$ cat src/rtl/rf_pkg.sv
// Shared widths and types for the register-file writeback path.
package rf_pkg;
  localparam int DATA_W   = 32;
  localparam int ADDR_W   = 5;
  localparam int NUM_REGS = 32;
  localparam logic [ADDR_W-1:0] ZERO_REG = '0;

  typedef struct packed {
    logic              valid;
    logic [ADDR_W-1:0] rd;
    logic [DATA_W-1:0] data;
  } wb_req_t;

  typedef enum logic {SRC_EX = 1'b0, SRC_LD = 1'b1} wb_src_e;
endpackage

$ cat src/rtl/rf_scoreboard.sv
// Pending-write scoreboard: one busy bit per register plus issue-stage hazard check.
module rf_scoreboard
  import rf_pkg::*;
(
  input  logic                clk,
  input  logic                rst,
  input  logic                sb_set,
  input  logic [ADDR_W-1:0]   sb_set_rd,
  input  logic                clr_valid,
  input  logic [ADDR_W-1:0]   clr_rd,
  input  logic                chk_valid,
  input  logic [ADDR_W-1:0]   chk_rs1,
  input  logic [ADDR_W-1:0]   chk_rs2,
  input  logic [ADDR_W-1:0]   chk_rd,
  output logic                stall,
  output logic [NUM_REGS-1:0] busy_vec
);
  logic [NUM_REGS-1:0] busy_nxt;

  // Clear is applied before set so a new producer on the same register stays outstanding.
  always_comb begin
    busy_nxt = busy_vec;
    if (clr_valid) busy_nxt[clr_rd] = 1'b0;
    if (sb_set && (sb_set_rd != ZERO_REG)) busy_nxt[sb_set_rd] = 1'b1;
    busy_nxt[0] = 1'b0;
  end

  always_ff @(posedge clk or posedge rst) begin
    if (rst) busy_vec <= '0;
    else     busy_vec <= busy_nxt;
  end

  // busy_vec[0] is never set, so x0 operands cannot stall.
  assign stall = chk_valid && (busy_vec[chk_rs1] || busy_vec[chk_rs2] || busy_vec[chk_rd]);
endmodule

$ cat src/rtl/rf_wb_arbiter.sv
// Round-robin arbiter sharing the register-file write port between EX and LD writeback,
// with a registered write bus and a pending-write scoreboard for issue hazards.
module rf_wb_arbiter
  import rf_pkg::*;
(
  input  logic                clk,
  input  logic                rst,
  input  logic                ex_valid,
  output logic                ex_ready,
  input  logic [ADDR_W-1:0]   ex_rd,
  input  logic [DATA_W-1:0]   ex_data,
  input  logic                ld_valid,
  output logic                ld_ready,
  input  logic [ADDR_W-1:0]   ld_rd,
  input  logic [DATA_W-1:0]   ld_data,
  output logic                rf_we,
  output logic [ADDR_W-1:0]   rf_waddr,
  output logic [DATA_W-1:0]   rf_wdata,
  input  logic                sb_set,
  input  logic [ADDR_W-1:0]   sb_set_rd,
  input  logic [ADDR_W-1:0]   chk_rs1,
  input  logic [ADDR_W-1:0]   chk_rs2,
  input  logic [ADDR_W-1:0]   chk_rd,
  input  logic                chk_valid,
  output logic                stall,
  output logic [NUM_REGS-1:0] busy_vec
);
  // Handshake: a requester holds valid and payload until ready; ready is combinational,
  // never asserted without its valid, at most one side ready per cycle, and
  // valid && ready is the transfer.
  wb_src_e rr_ptr;
  logic    contended;
  wb_req_t acc;

  always_comb begin
    ex_ready  = 1'b0;
    ld_ready  = 1'b0;
    contended = ex_valid && ld_valid;
    if (contended) begin
      ex_ready = (rr_ptr == SRC_EX);
      ld_ready = (rr_ptr == SRC_LD);
    end else begin
      ex_ready = ex_valid;
      ld_ready = ld_valid;
    end
    acc.valid = ex_ready || ld_ready;
    acc.rd    = ld_ready ? ld_rd   : ex_rd;
    acc.data  = ld_ready ? ld_data : ex_data;
  end

  // The pointer only moves on a contended grant, so a lone requester never disturbs fairness.
  always_ff @(posedge clk or posedge rst) begin
    if (rst) begin
      rr_ptr   <= SRC_EX;
      rf_we    <= 1'b0;
      rf_waddr <= '0;
      rf_wdata <= '0;
    end else begin
      if (contended) rr_ptr <= (rr_ptr == SRC_EX) ? SRC_LD : SRC_EX;
      rf_we <= acc.valid && (acc.rd != ZERO_REG);
      if (acc.valid && (acc.rd != ZERO_REG)) begin
        rf_waddr <= acc.rd;
        rf_wdata <= acc.data;
      end
    end
  end

  rf_scoreboard u_sb (
    .clk       (clk),
    .rst       (rst),
    .sb_set    (sb_set),
    .sb_set_rd (sb_set_rd),
    .clr_valid (acc.valid),
    .clr_rd    (acc.rd),
    .chk_valid (chk_valid),
    .chk_rs1   (chk_rs1),
    .chk_rs2   (chk_rs2),
    .chk_rd    (chk_rd),
    .stall     (stall),
    .busy_vec  (busy_vec)
  );
endmodule

$ cat config.mk
export PLATFORM = ihp-sg13g2
export DESIGN_NAME = rf_wb_arbiter
export DESIGN_NICKNAME = d
export VERILOG_FILES = /design/src/rtl/rf_pkg.sv /design/src/rtl/rf_scoreboard.sv /design/src/rtl/rf_wb_arbiter.sv
export SDC_FILE = /design/constraint.sdc
export NUM_CORES = 1
export LEC_CHECK = 0
export ABC_AREA = 1
export CORE_AREA = 35 35 173 190
export DETAILED_ROUTE_END_ITERATION = 16
export DIE_AREA = 0 0 208 225
export DONT_BUFFER_PORTS = 1
export GPL_TIMING_DRIVEN = 0
export HOLD_SLACK_MARGIN = 0.02
export PLACE_DENSITY = 0.62
export SYNTH_ARGS = -nofsm -noshare
export SYNTH_HDL_FRONTEND = slang
export SYNTH_SLANG_ARGS = --single-unit
$ cat constraint.sdc
create_clock -name clk -period 2.2 [get_ports clk]
set_input_delay 0.22 -clock clk [delete_from_list [all_inputs] [get_ports clk]]
set_output_delay 0.22 -clock clk [all_outputs]
set_load 0.02 [all_outputs]
After elaboration in Yosys (flattened, before gate mapping)
Index checks and enable logic that the tools add are counted.
{ "totals": {"ff_bits": 70, "inputBits": 100, "output_inout_bits": 73} }
{ "classes": {"n_lt_le_gt_ge": 7, "n_mux": 17, "n_bitwise": 4, "reduce_logical": 11} }
{ "ops": {"columns": ["operator", "count"], "rows": [
  ["$mux W32", 3],
  ["$and A32 B32 Y32", 1],
  ["$not A32 Y32", 1],
  ["$or A32 B32 Y32", 1],
  ["$lt A5 B6 Y1 const B", 5],
  ["$bmux W1 S5", 3],
  ["$demux W1 S5", 2],
  ["$ge A5 B1 Y1 const B", 2],
  ["$reduce_bool A5 Y1", 2],
  ["$mux W1", 8],
  ["$logic_and A1 B1 Y1", 6],
  ["$mux W5", 1],
  ["$logic_or A1 B1 Y1", 3],
  ["$not A1 Y1", 1]
]} }

Depth between registers and ports, before layout
Gate-level depths: netlist (run 1).
{ "logic_depth": {"depth_word": 12, "mapped_depth": 14, "mapped_depth_nobuf": 10} }

Modules after synthesis
A second synthesis (run 1) with hierarchy kept.
{ "hier_totals": {"hier_cells": 609, "hier_area_um2": 8349.9} }
{ "by_module_without_submodules": {"columns": ["module", "instances", "cells_per_inst", "area_each_um2", "seq_area_each_um2"], "rows": [
  ["rf_scoreboard", 1, 372, 4497.9, 1518.7],
  ["rf_wb_arbiter", 1, 237, 3852.0, 1910.6]
]} }

Least setup slack after synthesis (run 1)
No wires, ideal clock.
{ "synth_timing": {"kind": "input port to flip-flop", "start": "input port ex_valid", "end": "register rf_waddr[3]", "arrival_time_ns": 1.177, "required_time_ns": 2.072, "slack_ns": 0.895, "path_stages": 11, "path_buffers": 3, "path_cell_list": "inv_4 o21ai_1 buf_8 mux2_1 nor2_1 nand2_2 nand2_2 buf_16 buf_16 nand2_2 o21ai_1"} }
{ "synth_via": {"elab_chain_len": 5} }
{ "synth_rtl": {"columns": ["item", "line", "text"], "rows": [
  ["from (decl)", "rf_wb_arbiter.sv:8", "input logic ex_valid,"],
  ["$logic_and A1 B1 Y1", "rf_wb_arbiter.sv:38", "contended = ex_valid && ld_valid;"],
  ["$mux W1", "rf_wb_arbiter.sv:39", "if (contended) begin"],
  ["$mux W5", "rf_wb_arbiter.sv:47", "acc.rd = ld_ready ? ld_rd : ex_rd;"],
  ["$reduce_bool A5 Y1", "rf_wb_arbiter.sv:61", "if (acc.valid && (acc.rd != ZERO_REG)) begin"],
  ["$logic_and A1 B1 Y1", "rf_wb_arbiter.sv:61", null],
  ["to (signal assigned)", "rf_wb_arbiter.sv:62", "rf_waddr <= acc.rd;"],
  ["to (decl)", "rf_wb_arbiter.sv:17", "output logic [ADDR_W-1:0] rf_waddr,"]
]} }
Parallel ways exist; a longest one is shown, timed or not.
A chain may end at the register's enable or synchronous reset.

Final worst setup path (run 1)
{ "layout_timing": {"start": "register rr_ptr", "end": "register rf_waddr[2]"} }
{ "layout_via": {"elab_chain_len": 4} }
{ "layout_rtl": {"columns": ["item", "line", "text"], "rows": [
  ["from (decl)", "rf_wb_arbiter.sv:31", "wb_src_e rr_ptr;"],
  ["from (signal assigned)", "rf_wb_arbiter.sv:59", "if (contended) rr_ptr <= (rr_ptr == SRC_EX) ? SRC_LD : SRC_EX;"],
  ["$mux W1 / $not A1 Y1 (equally long branches)", null, null],
  ["$mux W5 / $mux W1 (equally long branches)", "rf_wb_arbiter.sv:47, rf_wb_arbiter.sv:39", null],
  ["$reduce_bool A5 Y1 / $logic_or A1 B1 Y1 (equally long branches)", "rf_wb_arbiter.sv:61, rf_wb_arbiter.sv:46", null],
  ["$logic_and A1 B1 Y1", "rf_wb_arbiter.sv:61", null]
]} }
Parallel ways exist; a longest one is shown, timed or not.

==> flow_summary.json, run 1 <==
{
  "finalWirelength_um": 25300,
  "finClkSkew_ns": 0.00319,
  "crit_path_end_kind": "register",
  "rrSetupSlack_ns": 0.21,
  "h-tree-depth": 4,
  "relSlewSlack_pct": 88.8,
  "vias": 4490,
  "clockBufferDepth": 2,
  "max_freq_mhz": 501,
  "placed_area_um2": 8440,
  "outcome": "finished, violations left",
  "fin_setup_tns_ns": 0,
  "highest_layer": "Metal4",
  "syn_to_final_growth_pct": 13.3,
  "die_y_um": 225,
  "synth_nets": 697,
  "min_path_type": "input port to register",
  "ys_types": 25,
  "ys_seq_area_share_pct": 41.8,
  "cts_buffers": 17,
  "p_clk_share_pct": 29.8,
  "io_buffers": 0,
  "holdBufCountCts": 0,
  "syn_area_um2": 8200,
  "wl_metal4_um": 1110,
  "rows": 40,
  "drtIter0Drc": 323,
  "failed_checks": "max-fanout violations",
  "worst-setup-path-type": "register to register",
  "vias_per_cell": 6.77,
  "place.gp.congestion": 0.610,
  "p_switching_mw": 1.55,
  "syn_inst": 597,
  "grt_pass1_wl_um": 34700,
  "taps": 0,
  "cp.required_ns": 2.36,
  "hpwl_um": 21600,
  "overflow": 0,
  "io-pin-count": 173,
  "grt_usage_pct": 6.96,
  "finalInstanceArea_um2": 9290,
  "dp_slack_ns": 0.186,
  "fin_nets": 755,
  "num_antenna_cells": 0,
  "drive_gt1_share_pct": 11.8,
  "final.period_utilization_pct": 90.7,
  "worstMarginPinSlew_ns": 0.281,
  "final.min_clock_period_ns": 1.99,
  "chipWidth_um": 208,
  "first_pass_iters": 4,
  "place_inst": 630,
  "hold_viol_final": 0,
  "setup_viol": 0,
  "dieArea_um2": 46800,
  "sw_frac_of_total_pct": 29.6,
  "internal_power_mw": 3.68,
  "postRouteAntennaNets": 0,
  "wl_metal2_um": 11800,
  "drc": 0,
  "ctsRootBufferMaster": "buf_8",
  "synth.ff_latch_count": 70,
  "finish.utilization_pct": 44.6,
  "post_cts_resized": 0,
  "cp-start-kind": "register",
  "clock_latency_ns": 0.29,
  "worstPathArrival_ns": 2.15,
  "drv_fanout": 1,
  "total_power_mw": 5.23,
  "slew_viol_final": 0,
  "grt_pass1_vias": 4149,
  "start_util_pct": 39.4,
  "cts_tree": "built",
  "core_area_um2": 20800,
  "final_common_cell": "o21ai_1",
  "rsz0062_at_grt": "false",
  "drv_cap": 0,
  "post_drt_wl_per_cell_um": 38.1,
  "seq_power_share_pct": 53.3,
  "setup_slack_ns": 0.205,
  "grt_max_degree": 17,
  "cts_sinks": 70,
  "power_density_nw_per_um2": 563,
  "leakage_nw": 773,
  "metal3RoutedLength_um": 12400,
  "syn_avg_cell_area_um2": 13.7,
  "hold_ws_ns": 0.0449,
  "antenna_found_initial": 0,
  "path_clk_slew_ns": 0.03,
  "crit_fanout": 8,
  "layout.cells.non_filler": 663,
  "final_cell_mix": "o21ai_1, nand2_1, nand3_1, dfrbpq_1, buf_1",
  "pwr-share-comb_pct": 16.9,
  "ir_drop_v": 0.00504,
  "cts_setup_buffers": 0,
  "yosysWarnings": 1
}
-- cell type report --
| type | count | area (um2) |
|---|---|---|
| fillers | 1308 | 11500 |
| multi-input cells | 439 | 3960 |
| inverters | 51 | 287 |
| clock inverters | 10 | 54.4 |
| tie cells | 1 | 7.26 |
| plain buffers | 36 | 523 |
| clock buffers | 17 | 749 |
| repair buffers | 39 | 285 |
| flip-flops and latches | 70 | 3430 |
-- power groups by stage --
| stage | Clock [mW] | Combinational, mW | Sequential (mW) |
|---|---|---|---|
| global route | 1.63 | 0.984 | 2.86 |
| finish | 1.56 | 0.884 | 2.79 |
| detailed placement | 0 | 0.864 | 2.83 |
| global placement | 0 | 0.804 | 2.83 |
| floorplan | 0 | 0.661 | 2.63 |
| CTS | 1.58 | 0.867 | 2.82 |
-- Yosys cell counts --
cell	count	area, um2
nand3_1	73	662
inv_1	48	261
a21o_1	15	191
inv_4	1	10.9
nand4_1	3	32.7
nand2_2	39	425
nor2_2	3	32.7
a21oi_1	22	200
mux2_1	2	36.3
buf_2	3	27.2
xnor2_1	1	14.5
nor2b_1	1	9.07
o21ai_1	123	1120
nand2b_1	39	354
dfrbpq_1	70	3430
nand2b_2	3	43.5
buf_1	24	174
nor3_1	1	9.07
nor2_1	10	72.6
buf_16	5	227
tielo	1	7.26
buf_8	4	94.3
nand2_1	103	748
inv_2	2	14.5
nand3b_1	1	12.7
-- worst paths after layout --
kind	start	to	depth (start not counted)
setup / recovery	rr_ptr	rf_waddr[2]	15
hold / removal	ex_valid	rr_ptr	2
setup reg to reg	rr_ptr	rf_waddr[2]	15
hold reg to reg	rr_ptr	rr_ptr	1
max in group asynchronous	rst	rf_wdata[5]	4
min in group asynchronous	rst	u_sb.busy_vec[7]	2
-- per-layer routing --
| metal | global-route usage, % | vias to the layer above |
|---|---|---|
| Metal5 | 0 | - |
| Metal4 | 0.184 | 0 |
| Metal3 | 12.2 | 203 |
| Metal2 | 15.7 | 2122 |
| Metal1 | - | 2165 |
-- registers in the layout (all words and copies together), names as in the netlist --
register	count
rf_we	1
rf_wdata	32
u_sb.busy_vec	31
rf_waddr	5
rr_ptr	1
-- critical path, cell delays in order, from the launching register on --
cell and delay, ns:
dfrbpq_1 0.19, o21ai_1 0.14, buf_8 0.11, buf_1 0.20
nand2b_2 0.08, o21ai_1 0.05, buf_2 0.15, inv_2 0.06
nor2_2 0.16, nand2_2 0.08, nand2_2 0.06, buf_16 0.11
buf_16 0.07, buf_1 0.24, nand2_2 0.08, o21ai_1 0.05
-- kinds of logic after synthesis --
| kind of cell | count (synthesis) | synth area share, % |
|---|---|---|
| and+or+nand+nor | 276 | 29.3 |
| xor gates and xnor gates | 1 | 0.177 |
| AOI/OAI and AO/OA | 160 | 18.4 |
| buffers and inverters | 87 | 9.87 |
| other | 1 | 0.0885 |
| muxes | 2 | 0.442 |
| DFF | 70 | 41.8 |
No activity file was read; power rests on OpenSTA's default activity.
==> run 2: changes to the inputs <==
--- a/config.mk
+++ b/config.mk
@@ -6,13 +6,14 @@
 export NUM_CORES = 1
 export LEC_CHECK = 0
 export ABC_AREA = 1
-export CORE_AREA = 35 35 173 190
+export CORE_AREA = 35 35 174 191
 export DETAILED_ROUTE_END_ITERATION = 16
-export DIE_AREA = 0 0 208 225
+export DIE_AREA = 0 0 209 226
 export DONT_BUFFER_PORTS = 1
 export GPL_TIMING_DRIVEN = 0
 export HOLD_SLACK_MARGIN = 0.02
 export PLACE_DENSITY = 0.62
 export SYNTH_ARGS = -nofsm -noshare
 export SYNTH_HDL_FRONTEND = slang
+export SYNTH_HIERARCHICAL = 1
 export SYNTH_SLANG_ARGS = --single-unit
==> run 2 against run 1 <==
Net effect: the flow still finishes with violations (max-fanout violations); combinational power decreased by 26%; critical path type unchanged; cell area increased by 2.0%; highest routed layer unchanged; critical path depth increased by 3; power decreased by 11%; synthesized area increased by 1.8%; global-route usage about the same; sequential share of layout area decreased by 0.72 points; utilization increased by 0.57 points; via count increased by 0.16%; largest cell class unchanged; synthesized cell count increased by 2.0%; register-to-register slack got worse by 0.02 ns; sequential cell count unchanged.
==> flow_summary.json, run 2 <==
{
  "sw_frac_of_total_pct": 26.5,
  "synthTopCellsByArea": "dfrbpq_1, nand2_1, nand3_1, o21ai_1, mux2_1",
  "io-pin-count": 173,
  "seq_power_share_pct": 52.7,
  "path_clk_slew_ns": 0.03,
  "cp.required_ns": 2.37,
  "place.gp.congestion": 0.615,
  "grt_max_degree": 17,
  "h-tree-depth": 4,
  "taps": 0,
  "rsz0062_at_grt": "false",
  "power_density_nw_per_um2": 491,
  "hold_viol_final": 0,
  "top_regs": "rf_wdata: 32 flops, u_sb/busy_vec: 31 flops, rf_waddr: 5 flops",
  "crit_top_cell": "nand2_1",
  "synth_nets": 709,
  "postRouteAntennaNets": 0,
  "io_buffers": 0,
  "worst-setup-path-type": "register to register",
  "hpwl_um": 21600,
  "syn_to_final_growth_pct": 13.5,
  "vias": 4497,
  "dieArea_um2": 47200,
  "final-seq-area_um2": 3430,
  "setup_slack_ns": 0.187,
  "ys_top_cells_by_count": "nand2_1, nand3_1, o21ai_1",
  "relSlewSlack_pct": 87.8,
  "worstPathArrival_ns": 2.19,
  "first_pass_iters": 4,
  "finalWirelength_um": 24800,
  "cp-start-kind": "register",
  "syn_area_um2": 8350,
  "drtIter0Drc": 301,
  "post_drt_wl_per_cell_um": 36.6,
  "finish.utilization_pct": 45.2,
  "yosysMostFrequentCell": "nand2_1",
  "synth_top_area_share_pct": 41.1,
  "die_y_um": 226,
  "num_antenna_cells": 0,
  "regMostFlops": "rf_wdata",
  "finalInstanceArea_um2": 9480,
  "placed_area_um2": 8620,
  "drive_gt1_share_pct": 8.69,
  "fin_setup_tns_ns": 0,
  "syn_avg_cell_area_um2": 13.7,
  "internal_power_mw": 3.42,
  "synth_top_area_cell": "dfrbpq_1",
  "crit_fanout": 8,
  "grt_usage_pct": 6.98,
  "synthFlopType": "dfrbpq_1",
  "leakage_nw": 770,
  "cts_sinks": 70,
  "p_switching_mw": 1.23,
  "vias_per_cell": 6.62,
  "final.period_utilization_pct": 91.5,
  "slew_viol_final": 0,
  "ir_drop_v": 0.00598,
  "rows": 40,
  "synth.ff_latch_count": 70,
  "core_area_um2": 21000,
  "ys_types": 23,
  "dp_slack_ns": -0.0646,
  "cts_tree": "built",
  "antenna_found_initial": 0,
  "fin_nets": 771,
  "multiInputGateArea_um2": 4040,
  "critical_path.slowest_cell": "dfrbpq_1",
  "final.min_clock_period_ns": 2.01,
  "clock_latency_ns": 0.29,
  "p_clk_share_pct": 33.3,
  "final_common_cell": "nand2_1",
  "nFillCells": 1307,
  "final_cell_mix": "nand2_1, nand3_1, o21ai_1, dfrbpq_1, inv_1",
  "chipWidth_um": 209,
  "worstPathCellList": "inv_2 > nand2_2 > nand2_1 > buf_4 > buf_1 > nand2b_1 > nand2_1 > nor2b_1 > nand2_1 > buf_8 > buf_1 > nand2_2 > buf_8 > buf_2 > buf_8 > buf_1 > nand2_1 > nand2_1",
  "drv_cap": 0,
  "max_stage_delay_ns": 0.21,
  "syn_inst": 609,
  "setup_viol": 0,
  "max_freq_mhz": 497,
  "cts_buffers": 17,
  "largest_reg_flops": 32,
  "clockBufferDepth": 2,
  "total_power_mw": 4.66,
  "crit_path_end_kind": "register",
  "min_path_type": "input port to register",
  "failed_checks": "max-fanout violations",
  "ctsRootBufferMaster": "buf_8",
  "overflow": 0,
  "worstMarginPinSlew_ns": 0.306,
  "ys_seq_area_share_pct": 41.1,
  "outcome": "finished, violations left",
  "drc": 0,
  "finClkSkew_ns": 0.00276,
  "grt_pass1_vias": 4335,
  "grt_pass1_wl_um": 36200,
  "pwr-share-comb_pct": 14.1,
  "yosysWarnings": 4,
  "drv_fanout": 1,
  "start_util_pct": 39.8
}
-- run 2: cell count changes after synthesis, sizes merged, moves of 3 or more --
cell	previous run	this run
a21o	15	0
inv	51	64
nand2b	42	7
nand2	142	175
nor2	13	6
o21ai	123	73
mux2	2	32
buf	36	31
nand4	3	0
nor2b	1	6
a21oi	22	12
nand3	73	132
-- run 2: path summary, 6_finish.rpt --
path | cells after the start | slack (ns) | to | start
max | 18 | 0.19 | rf_wdata[17] | rr_ptr
min in group asynchronous | 1 | 0.13 | u_sb/busy_vec[20] | rst
max in group asynchronous | 4 | 1.47 | rf_waddr[2] | rst
max reg2reg | 18 | 0.19 | rf_wdata[17] | rr_ptr
min | 2 | 0.09 | rr_ptr | ld_valid
min reg2reg | 2 | 0.36 | rf_wdata[20] | rf_wdata[20]
-- run 2: metal layers --
metal	routed length (um)	global-route usage, %	vias up
Metal1	-	-	2212
Metal2	12400	17.2	2098
Metal3	11200	11.1	187
Metal4	1170	0.265	0
Metal5	0	0	-
-- run 2: layout make-up --
class,count,share of cell area [%]
clock buffer,17,7.91
multi-input combinational,443,42.6
inverter,64,4.06
clock inverter,10,0.574
tie,1,0.0766
sequential,70,36.2
timing repair buffer,43,3.41
buffer,31,5.17
-- run 2: what timing repair did --
| item | in CTS | in global routing |
|---|---|---|
| hold endpoints to repair | 1 | 0 |
| hold buffers | 1 | 0 |
| setup buffers | 2 | 0 |
| endpoints found under the setup margin | 16 | 15 |
| resized for setup | 0 | 1 |
| cloned | 0 | 0 |
| pin swaps | 2 | 0 |
-- run 2: worst max-delay path, delay by kind of cell, from the launching register on --
kind / cells / cell delay, ns
buf+inv: 9 / 1.06
flops: 1 / 0.21
simple gates: 9 / 0.64
-- run 2: cells by family after synthesis --
kind of cell	count (synthesis)	share of synthesized area (%)
other	1	0.0869
muxes	32	6.95
DFF	70	41.1
buffers and inverters	95	10.5
and+or+nand+nor	326	32.1
AOI/OAI and AO/OA	85	9.30
-- run 2: through the flow --
stage,cells,hold WS [ns]
after floorplan,609,0.294
after global placement,609,0.299
after detailed placement,646,0.313
after CTS,676,0.0735
after global routing,679,0.0792
final,679,0.0924
-- run 2: power by group through the flow --
stage	combinational (mW)	clock [mW]	sequential, mW
after global routing	0.739	1.62	2.50
after global placement	0.601	0	2.49
after floorplan	0.502	0	2.33
after detailed placement	0.641	0	2.49
final	0.655	1.55	2.45
after CTS	0.646	1.57	2.48
==> run 3: changes to the inputs <==
--- a/config.mk
+++ b/config.mk
@@ -5,10 +5,9 @@
 export SDC_FILE = /design/constraint.sdc
 export NUM_CORES = 1
 export LEC_CHECK = 0
-export ABC_AREA = 1
-export CORE_AREA = 35 35 174 191
+export CORE_AREA = 18 18 151 167
 export DETAILED_ROUTE_END_ITERATION = 16
-export DIE_AREA = 0 0 209 226
+export DIE_AREA = 0 0 169 185
 export DONT_BUFFER_PORTS = 1
 export GPL_TIMING_DRIVEN = 0
 export HOLD_SLACK_MARGIN = 0.02
==> run 3 against run 2 <==
Net effect: worst setup slack gained 0.26 ns; routed wire length shrank 28%; worst hold slack lost 0.040 ns; the run still ends with max-fanout violations unresolved; clock power is essentially flat; cell area shrank 9.9%; sequential power grew 8.2%; critical endpoint is now u_sb/busy_vec[21]; clock skew grew 0.0085 ns; global-route usage grew 0.73 points; power grew 5.8%; largest cell class unchanged.
==> flow_summary.json, run 3 <==
{
  "outcome": "finished, violations left",
  "failed_checks": "max-fanout violations",
  "final_common_cell": "mux2_1",
  "synth_xor_area_share_pct": 0.192,
  "largest_reg_flops": 32,
  "syn_to_final_growth_pct": 12.9,
  "regMostFlops": "rf_wdata",
  "leakage_nw": 743,
  "slew_viol_final": 0,
  "clockBufferDepth": 2,
  "max_stage_delay_ns": 0.27,
  "rows": 39,
  "wl_metal4_um": 498,
  "overflow": 0,
  "relSlewSlack_pct": 85.8,
  "dieArea_um2": 31300,
  "cp.required_ns": 2.36,
  "synth_mux_area_share_pct": 29.3,
  "cts_buffers": 17,
  "crit_buf_inv": 2,
  "crit_path_end_kind": "register",
  "grt_pass1_wl_um": 26100,
  "h-tree-depth": 4,
  "yosysMostFrequentCell": "mux2_1",
  "postRouteAntennaNets": 0,
  "cts_setup_buffers": 0,
  "hpwl_um": 14700,
  "finish.utilization_pct": 43.7,
  "post_drt_wl_per_cell_um": 43.0,
  "dp_slack_ns": 0.422,
  "grt_pass1_vias": 3193,
  "crit_fanout": 8,
  "drv_cap": 0,
  "synthSimpleGateAreaFrac_pct": 9.91,
  "ys_types": 32,
  "final.period_utilization_pct": 79.5,
  "ys_top_cells_by_count": "mux2_1, dfrbpq_1, o21ai_1",
  "synth.ff_latch_count": 70,
  "syn_avg_cell_area_um2": 20.8,
  "final_cell_mix": "mux2_1, dfrbpq_1, o21ai_1, buf_1, inv_1",
  "metal3RoutedLength_um": 8810,
  "start_util_pct": 38.7,
  "cp-start-kind": "register",
  "syn_area_um2": 7560,
  "syn_inst": 364,
  "yosysWarnings": 4,
  "worstMarginPinSlew_ns": 0.357,
  "core_area_um2": 19500,
  "drv_fanout": 1,
  "taps": 0,
  "nFillCells": 1157,
  "synth_compound_area_share_pct": 10.3,
  "ys_seq_area_share_pct": 45.4,
  "drtIter0Drc": 198,
  "placed_area_um2": 7720,
  "cts_tree": "built",
  "synth_top_area_share_pct": 45.4,
  "fin_nets": 507,
  "holdBufCountCts": 0,
  "io_buffers": 0,
  "max_freq_mhz": 572,
  "wl_metal2_um": 8540,
  "synthTopCellsByArea": "dfrbpq_1, mux2_1, mux4_1, o21ai_1, buf_8",
  "vias": 3052,
  "die_y_um": 185,
  "crit_top_cell": "o21ai_1",
  "clock_latency_ns": 0.29,
  "post_cts_resized": 0,
  "synth_nets": 464,
  "critPathTopFamily": "simple AND/OR/NAND/NOR gates",
  "setup_viol": 0,
  "ctsRootBufferMaster": "buf_8",
  "place.gp.congestion": 0.630,
  "synth_comb_area_leader": "multiplexers",
  "worstPathArrival_ns": 1.91,
  "io-pin-count": 173,
  "num_antenna_cells": 0,
  "finClkSkew_ns": 0.0113,
  "ir_drop_v": 0.00512,
  "fin_setup_tns_ns": 0,
  "grt_max_degree": 17,
  "synthFlopType": "dfrbpq_1",
  "finalInstanceArea_um2": 8540,
  "synth_top_area_cell": "dfrbpq_1",
  "top_regs": "rf_wdata: 32 flops, u_sb/busy_vec: 31 flops, rf_waddr: 5 flops",
  "grt_usage_pct": 7.71,
  "power_density_nw_per_um2": 577,
  "drc": 0,
  "worst-setup-path-type": "register to register",
  "rsz0062_at_grt": "false",
  "critical_path.slowest_cell": "nand2_1",
  "first_pass_iters": 4,
  "chipWidth_um": 169,
  "path_clk_slew_ns": 0.03,
  "setup_slack_ns": 0.450,
  "cts_sinks": 70,
  "vias_per_cell": 7.35,
  "finalWirelength_um": 17800,
  "final.min_clock_period_ns": 1.75,
  "antenna_found_initial": 0,
  "drive_gt1_share_pct": 8.67,
  "worstPathCellList": "nor2b_2 > nor2_2 > buf_2 > buf_1 > mux2_1 > nor2b_1 > nand2_1 > o21ai_1 > o21ai_1",
  "hold_viol_final": 0,
  "min_path_type": "input port to register"
}
==> run 3: cell types whose count changed in the layout (fill, tap and decap cells not counted), moves of 6 or more <==
| cell | delta |
|---|---|
| nor2b_1 | +10 |
| nand4_1 | +6 |
| inv_2 | -6 |
| a21oi_1 | -8 |
| nand2_2 | -10 |
| nand2_1 | -150 |
| nand3_1 | -122 |
| inv_1 | -43 |
| mux4_1 | +21 |
| mux2_1 | +46 |
| buf_1 | -25 |
==> run 3: worst paths after layout <==
kind | start | end | slack [ns] | depth (start not counted)
setup / recovery | rr_ptr | u_sb/busy_vec[21] | 0.45 | 9
hold / removal | ex_valid | rr_ptr | 0.05 | 2
setup reg to reg | rr_ptr | u_sb/busy_vec[21] | 0.45 | 9
hold reg to reg | rr_ptr | rr_ptr | 0.32 | 1
max in group asynchronous | rst | rf_wdata[1] | 1.44 | 4
min in group asynchronous | rst | rf_wdata[9] | 0.21 | 2
==> run 3: cells by family (layout without fill, tap and decap cells) <==
family          count (synthesis)  after routing
mux                            99             99
simple gates                   80             80
flops                          70             70
buf+inv                        32             83
other cells                     1              1
compound gates                 81             81
xor+xnor                        1              1
==> run 3: where the power goes <==
group / internal, mW / switching (mW) / total [mW]
Sequential: 2.16 / 0.485 / 2.65
Clock: 1.10 / 0.444 / 1.54
Combinational: 0.424 / 0.309 / 0.733
==> run 3: routing by layer <==
metal	share of wire [%]	GRT usage [%]
Metal2	48	17.9
Metal3	49	13.4
Metal4	2.8	0.118
Metal5	0	0
==> run 3: through the flow <==
stage / hold slack, ns / cells / total power [mW]
2_1_floorplan: 0.288 / 364 / 3.13
3_3_place_gp: 0.306 / 364 / 3.37
3_5_place_dp: 0.312 / 386 / 3.40
4_1_cts: 0.0555 / 413 / 4.96
5_1_grt: 0.0438 / 415 / 5.13
6_report: 0.0521 / 415 / 4.93
==> run 3: final cells by class <==
type                    count  area (um2)  area share (%)
multi-input cells         261        3760            44.1
clock buffers              17         749            8.78
flip-flops and latches     70        3430            40.2
plain buffers              19         292            3.42
clock inverters            10        54.4           0.637
repair buffers             24         174            2.04
tie cells                   1        7.26          0.0850
inverters                  13        70.8           0.829
